### config.mk
export PLATFORM = ihp-sg13g2
export DESIGN_NAME = hazard_tracker
export DESIGN_NICKNAME = d
export VERILOG_FILES = /design/src/rtl/hazard_tracker_pkg.sv /design/src/rtl/hazard_tracker_fwd_select.sv /design/src/rtl/hazard_tracker.sv
export SDC_FILE = /design/constraint.sdc
export NUM_CORES = 1
export LEC_CHECK = 0
export BUFFER_PORTS_ARGS = -buffer_cell sg13g2_buf_4
export CAP_MARGIN = 20
export CORE_UTILIZATION = 40
export CTS_CLUSTER_DIAMETER = 120
export DETAILED_ROUTE_END_ITERATION = 16
export PLACE_DENSITY_LB_ADDON = 0.2
export SETUP_SLACK_MARGIN = 0.2
export SYNTH_ARGS = -nofsm -noshare
export SYNTH_HDL_FRONTEND = slang
export SYNTH_SLANG_ARGS = --single-unit
### constraint.sdc
create_clock -name clk -period 2.89 [get_ports clk]
set_clock_uncertainty 0.05 [all_clocks]
set_input_delay 0.289 -clock clk [delete_from_list [all_inputs] [get_ports clk]]
set_output_delay 0.289 -clock clk [all_outputs]
set_load 0.005 [all_outputs]
### src/rtl/hazard_tracker_pkg.sv
// Shared definitions for the execute-stage hazard tracker and the operand muxes.
package hazard_tracker_pkg;

  // Operand source select, shared with the SrcA/SrcB muxes in execute.
  typedef enum logic [1:0] {
    FWD_RD1     = 2'b00,
    FWD_RESULTW = 2'b01,
    FWD_ALUM    = 2'b10
  } fwd_sel_e;

endpackage

### src/rtl/hazard_tracker_fwd_select.sv
// Forward-select for one execute-stage source operand; M (newest) beats W.
module fwd_select
  import hazard_tracker_pkg::*;
#(
  parameter int unsigned REG_ADDR_WIDTH = 5
) (
  input  logic [REG_ADDR_WIDTH-1:0] RsE,
  input  logic [REG_ADDR_WIDTH-1:0] RdM,
  input  logic                      RegWriteM,
  input  logic [REG_ADDR_WIDTH-1:0] RdW,
  input  logic                      RegWriteW,
  output fwd_sel_e                  Sel
);

  logic w_hit_m;
  logic w_hit_w;

  // Match checks; x0 is hard-wired zero and is never forwarded.
  always_comb begin
    w_hit_m = RegWriteM && (RdM != '0) && (RdM == RsE);
    w_hit_w = RegWriteW && (RdW != '0) && (RdW == RsE);
  end

  // Priority select: M stage first, then W stage, else register file.
  always_comb begin
    Sel = FWD_RD1;
    if (w_hit_m)      Sel = FWD_ALUM;
    else if (w_hit_w) Sel = FWD_RESULTW;
  end

endmodule

### src/rtl/hazard_tracker.sv
// Execute-stage hazard tracker: shadow E/M/W register-use pipeline,
// forwarding selects, load-use stall, branch/bubble flush and perf counters.
module hazard_tracker
  import hazard_tracker_pkg::*;
#(
  parameter int unsigned REG_ADDR_WIDTH = 5,
  parameter int unsigned CNT_WIDTH      = 32
) (
  input  logic                      clk,
  input  logic                      rst,
  input  logic [REG_ADDR_WIDTH-1:0] Rs1D,
  input  logic [REG_ADDR_WIDTH-1:0] Rs2D,
  input  logic [REG_ADDR_WIDTH-1:0] RdD,
  input  logic                      RegWriteD,
  input  logic                      LoadD,
  input  logic                      PCSrcE,
  output logic [1:0]                ForwardAE,
  output logic [1:0]                ForwardBE,
  output logic                      StallF,
  output logic                      StallD,
  output logic                      FlushD,
  output logic                      FlushE,
  output logic [CNT_WIDTH-1:0]      StallCount,
  output logic [CNT_WIDTH-1:0]      FlushCount
);

  // E stage shadow
  logic [REG_ADDR_WIDTH-1:0] r_rs1_e;
  logic [REG_ADDR_WIDTH-1:0] r_rs2_e;
  logic [REG_ADDR_WIDTH-1:0] r_rd_e;
  logic                      r_regwrite_e;
  logic                      r_load_e;
  // M stage shadow
  logic [REG_ADDR_WIDTH-1:0] r_rd_m;
  logic                      r_regwrite_m;
  // W stage shadow
  logic [REG_ADDR_WIDTH-1:0] r_rd_w;
  logic                      r_regwrite_w;
  // Performance counters
  logic [CNT_WIDTH-1:0]      r_stall_cnt;
  logic [CNT_WIDTH-1:0]      r_flush_cnt;

  logic                      w_lw_stall;
  logic                      w_flush_e;
  fwd_sel_e                  w_fwd_a;
  fwd_sel_e                  w_fwd_b;

  // Load-use detection and pipeline control
  always_comb begin
    w_lw_stall = r_load_e && (r_rd_e != '0) &&
                 ((r_rd_e == Rs1D) || (r_rd_e == Rs2D));
    w_flush_e  = w_lw_stall || PCSrcE;
  end

  // D->E capture; a flushed ID/EX register becomes an all-zero bubble
  always_ff @(posedge clk or posedge rst) begin
    if (rst) begin
      r_rs1_e      <= '0;
      r_rs2_e      <= '0;
      r_rd_e       <= '0;
      r_regwrite_e <= 1'b0;
      r_load_e     <= 1'b0;
    end else if (w_flush_e) begin
      r_rs1_e      <= '0;
      r_rs2_e      <= '0;
      r_rd_e       <= '0;
      r_regwrite_e <= 1'b0;
      r_load_e     <= 1'b0;
    end else begin
      r_rs1_e      <= Rs1D;
      r_rs2_e      <= Rs2D;
      r_rd_e       <= RdD;
      r_regwrite_e <= RegWriteD;
      r_load_e     <= LoadD;
    end
  end

  // E->M->W always advance; bubbles propagate as zeros
  always_ff @(posedge clk or posedge rst) begin
    if (rst) begin
      r_rd_m       <= '0;
      r_regwrite_m <= 1'b0;
      r_rd_w       <= '0;
      r_regwrite_w <= 1'b0;
    end else begin
      r_rd_m       <= r_rd_e;
      r_regwrite_m <= r_regwrite_e;
      r_rd_w       <= r_rd_m;
      r_regwrite_w <= r_regwrite_m;
    end
  end

  // Saturating event counters; both may step on the same edge
  always_ff @(posedge clk or posedge rst) begin
    if (rst) begin
      r_stall_cnt <= '0;
      r_flush_cnt <= '0;
    end else begin
      if (w_lw_stall && (r_stall_cnt != '1))
        r_stall_cnt <= r_stall_cnt + CNT_WIDTH'(1);
      if (PCSrcE && (r_flush_cnt != '1))
        r_flush_cnt <= r_flush_cnt + CNT_WIDTH'(1);
    end
  end

  fwd_select #(
    .REG_ADDR_WIDTH (REG_ADDR_WIDTH)
  ) u_fwd_a (
    .RsE       (r_rs1_e),
    .RdM       (r_rd_m),
    .RegWriteM (r_regwrite_m),
    .RdW       (r_rd_w),
    .RegWriteW (r_regwrite_w),
    .Sel       (w_fwd_a)
  );

  fwd_select #(
    .REG_ADDR_WIDTH (REG_ADDR_WIDTH)
  ) u_fwd_b (
    .RsE       (r_rs2_e),
    .RdM       (r_rd_m),
    .RegWriteM (r_regwrite_m),
    .RdW       (r_rd_w),
    .RegWriteW (r_regwrite_w),
    .Sel       (w_fwd_b)
  );

  // Output drive
  always_comb begin
    ForwardAE  = w_fwd_a;
    ForwardBE  = w_fwd_b;
    StallF     = w_lw_stall;
    StallD     = w_lw_stall;
    FlushD     = PCSrcE;
    FlushE     = w_flush_e;
    StallCount = r_stall_cnt;
    FlushCount = r_flush_cnt;
  end

endmodule

---- Yosys cells after proc, flatten, opt, wreduce, memory -nomap -nowiden ----
Cells that the tools add are included.
word-level totals
  register bits ........................... 93
  input port bits ......................... 20
  output and inout bits ................... 72
  logic and storage cells ................. 45
operators by class
  add/sub/neg operators ................... 2
  equal/unequal tests ..................... 8
  multiplexer cells ....................... 9
  reductions and logical operators ........ 15
operators with widths
  kind                   count
  $add 32x1->32 const B  2
  $ne 32x32->1 const B   2
  $eq 5x5->1             6
  $mux 5                 3
  $reduce_bool 5->1      3
  $logic_and 1x1->1      10
  $mux 1                 4
  $mux 2                 2
  $logic_or 1x1->1       2

---- Longest topological paths before layout ----
  depth in word-level cells ............... 5
  gate-level depth with buffers ........... 8
  gate-level depth less buffers ........... 7

---- Hierarchy ----
A second synthesis with hierarchy kept.
second synthesis, totals
  cell total of the unflattened synthesis .. 390
  area total of the unflattened synthesis .. 7816.4 um2
by module, submodules not included
  module          instances  cells an instance  area an instance (um2)  seq. area each (um2)
  hazard_tracker  1          348                7286.6                  4556.0
  fwd_select      2          21                 264.9                   0.0

---- Worst setup path after synthesis ----
OpenSTA, ideal clock, no wires.
  path kind ............................... input-to-output
  start ................................... in Rs1D[0]
  end ..................................... out FlushE
  arrival time ............................ 1.150 ns
  slack ................................... 1.401 ns
  stages .................................. 8
  path buffers ............................ 1
  cells stage by stage .................... xor2_1 > nor3_1 > a22oi_1 > or2_1 > inv_1 > nor2_2 > buf_1 > inv_1
on the way
  word-level cells in the longest chain between the ends .. 4
ends and longest elaborated chain
  item                RTL line              source
  start: declaration  hazard_tracker.sv:11  input logic [REG_ADDR_WIDTH-1:0] Rs1D,
  $eq 5x5->1          hazard_tracker.sv:51  ((r_rd_e == Rs1D) || (r_rd_e == Rs2D));
  $logic_or 1x1->1    hazard_tracker.sv:51
  $logic_and 1x1->1   hazard_tracker.sv:50  w_lw_stall = r_load_e && (r_rd_e != '0) &&
  $logic_or 1x1->1    hazard_tracker.sv:52  w_flush_e = w_lw_stall || PCSrcE;
  end: declaration    hazard_tracker.sv:22  output logic FlushE,
Every way passes these cells.

---- Final worst setup path ----
  start ................................... reg r_rd_e[0]
  end ..................................... out StallF
on the way
  word-level cells in the longest chain between the ends .. 3
ends and longest elaborated chain
  item                                                   RTL line                                    source
  start: declaration                                     hazard_tracker.sv:30                        logic [REG_ADDR_WIDTH-1:0] r_rd_e;
  start signal: assignment                               hazard_tracker.sv:72                        r_rd_e <= RdD;
  $eq 5x5->1 or $reduce_bool 5->1 (tied branches)        hazard_tracker.sv:51, hazard_tracker.sv:50
  $logic_or 1x1->1 or $logic_and 1x1->1 (tied branches)  hazard_tracker.sv:51, hazard_tracker.sv:50
  $logic_and 1x1->1 *                                    hazard_tracker.sv:50
  end: declaration                                       hazard_tracker.sv:19                        output logic StallF,
Every way passes the cells marked *; elsewhere a longest branch is shown, timed or not.

==> results.md <==
* Total Wirelength at 13.27 mm
* GP Congestion at 0.4989
* Core Box Area at 18750 µm²
* Site row count at 36
* CTS buffer count at 17
* Fin crit share at 72.31%
* Maximum vdd drop at 4.867 mV
* Status: complete, but fails checks
* Die X at 173.3 µm
* Setup violators final at 0
* WHS at 0.04651 ns
* Tapcells at 0
* Die Y at 173.3 µm
* Max FO, Critical Path at 8
* Worst-Margin Slew at 0.2733 ns
* CTS clk-pin slew, worst paths at 0.03 ns
* Cts-stage hold buffer count at 0
* First-pass GRT wire length at 21.00 mm
* Sequential share of the synthesized area at 59.53%
* Sinks on Clock Net at 93
* Leak pwr at 0.6407 µW
* Dpl cell area at 9043 µm²
* Longest Clk Path Bufs at 2
* Area grow syn2layout at 23.49%
* Netlist Area Pre-Place at 7653 µm²
* Commonest non-fill, non-tap cell in the layout: dfrbpq_1
* Final hold violations at 0
* # H-tree levels at 4
* Syn_area_per_cell at 20.46 µm²
* Routed vias at 2869
* Wire per inst at 26.81 µm
* Vias in the first global route at 3087
* Commonest cells after routing, fill and taps aside: 93 x dfrbpq_1, 92 x buf_4, 50 x xnor2_1
* Max frequency at 478.5 MHz
* Post-synth cell types at 29
* Placed Cells at 475
* Detailed placer's ending HPWL at 10.43 mm
* IO Pins at 92
* Crit end category: output port
* Number of port buffers at 91
* Clk Latency, worst-skew pair at 0.34 ns
* CP Data Required Time at 2.55 ns
* Initial antenna violation count at 0
* Yosys warnings at 1
* Fin cells at 495
* HP Class: input port to flop
* Worst rel slew slack at 89.10%
* DRT Pass-1 Iters at 4
* Cell Pwr Density at 298.7 nW/µm²
* GRT Util Overall at 6.134%
* Max-fanout violation count at 1
* Slack of the critical path at 0.8002 ns
* Failing checks: max-fanout violations
* CTS tree: built
* FILL cells at 1050
* Final Instance Area at 9451 µm²
* Max Cap Viol at 0
* # nets final at 514
* Pin count of the biggest net entering global routing at 17
* CTS resizes at 0
* Worst Path Arrival at 1.75 ns
* CP Class: flop to output port
* ANT nets after route at 0
* Synth Register Bits at 93
* # diodes at 0
* GR Overflow Total at 0
* Startpoint types: flop
* DP Worst Slack at 1.020 ns
* Synthesized netlist cell count at 374
* Syn nets at 394
* Multi-input logic area at 2983 µm²
* Sequential cell area at 4556 µm²
* Via-to-Cell Ratio at 5.796
* Root buffer cell: buf_4
* DRC Markers at 0
* Share of cells above drive strength 1 at 24.24%
* 1st-iter DRT viols at 120
* Initial Utilization at 40.82%
* # Post-CTS Setup Buffers at 0
* RSZ-0062 raised after global routing: false
* Crit path time final at 2.090 ns
* Setup TNS at 0 ns
* Final slew viol count at 0
* Die footprint at 30040 µm²
## critical path: stages (launching register included)
cell and delay [ns]:
dfrbpq_1 0.23, xor2_1 0.12, nor3_1 0.12, a22oi_1 0.20
or2_1 0.16, inv_1 0.10, buf_1 0.15, buf_1 0.18
buf_4 0.14
## kinds of logic after synthesis
family / Yosys count / synth area share, %
xor gates and xnor gates: 77 / 14.60
AOI/OAI and AO/OA: 15 / 1.944
and+or+nand+nor: 168 / 21.48
buffers and inverters: 17 / 1.494
DFF: 93 / 59.53
muxes: 4 / 0.9483
## Yosys cell counts
master	instances	share of area (%)
a21o_1	3	0.50
a21oi_1	8	0.95
a22oi_1	1	0.14
and2_1	30	3.6
and3_1	6	1.0
and4_1	5	0.95
and4_2	2	0.43
buf_1	8	0.76
buf_2	2	0.24
dfrbpq_1	93	60
inv_1	7	0.50
mux2_1	4	0.95
nand2_1	23	2.2
nand2b_1	4	0.47
nand3_1	28	3.3
nand4_1	22	3.1
nor2_1	18	1.7
nor2_2	2	0.28
nor2b_1	2	0.24
nor3_1	6	0.71
nor3_2	3	0.64
nor4_1	4	0.57
nor4_2	2	0.57
o21ai_1	3	0.36
or2_1	3	0.36
or2_2	3	0.43
or4_1	5	0.95
xnor2_1	50	9.5
xor2_1	27	5.1
## per-layer routing
metal	share of wire (%)	wire, µm	up-vias	track usage, %
Metal1	-	-	1593	-
Metal2	59	7869	1265	16.80
Metal3	40	5370	11	8.713
Metal4	0.23	31	0	0
Metal5	0	0	-	0
## cell type report
cell class	instances	area share, %
sequential	93	48.21
clock inverter	3	0.1728
multi-input combinational	264	31.56
inverter	7	0.4031
clock buffer	17	4.147
timing repair buffer	111	15.51
## where the power goes
group	switching (µW)	internal, µW	total (µW)
logic	80.2	116	196
clock network	309	421	730
registers	57.7	1840	1900
## flip-flops by register name, summed over array words and instances, names as in the netlist
signal	cells
r_regwrite_w	1
r_regwrite_m	1
r_rs1_e	5
FlushCount	32
r_rd_e	5
r_rd_w	5
r_regwrite_e	1
r_load_e	1
StallCount	32
r_rd_m	5
r_rs2_e	5
## path summary, 6_finish.rpt
kind                                         from                    endpoint  slack (ns)  cells past startpoint
setup / recovery              r_rd_e[0]$_DFF_PP0_                      StallF        0.80                      8
hold / removal                          RegWriteD      r_regwrite_e$_DFF_PP0_        0.05                      2
setup reg to reg              r_rd_e[0]$_DFF_PP0_   StallCount[3]$_DFFE_PP0P_        1.15                      9
hold reg to reg            r_regwrite_e$_DFF_PP0_      r_regwrite_m$_DFF_PP0_        0.14                      0
max in group asynchronous                     rst  FlushCount[19]$_DFFE_PP0P_        1.78                      5
min in group asynchronous                     rst  StallCount[14]$_DFFE_PP0P_        0.28                      2
## per-stage QoR
stage,util [%],total power [µW]
after floorplan,-,1989
after global placement,48.24,2110
after detailed placement,48.24,2116
after CTS,50.42,2856
after global routing,50.42,2924
final,50.42,2823
(Power assumes the default switching activity.)
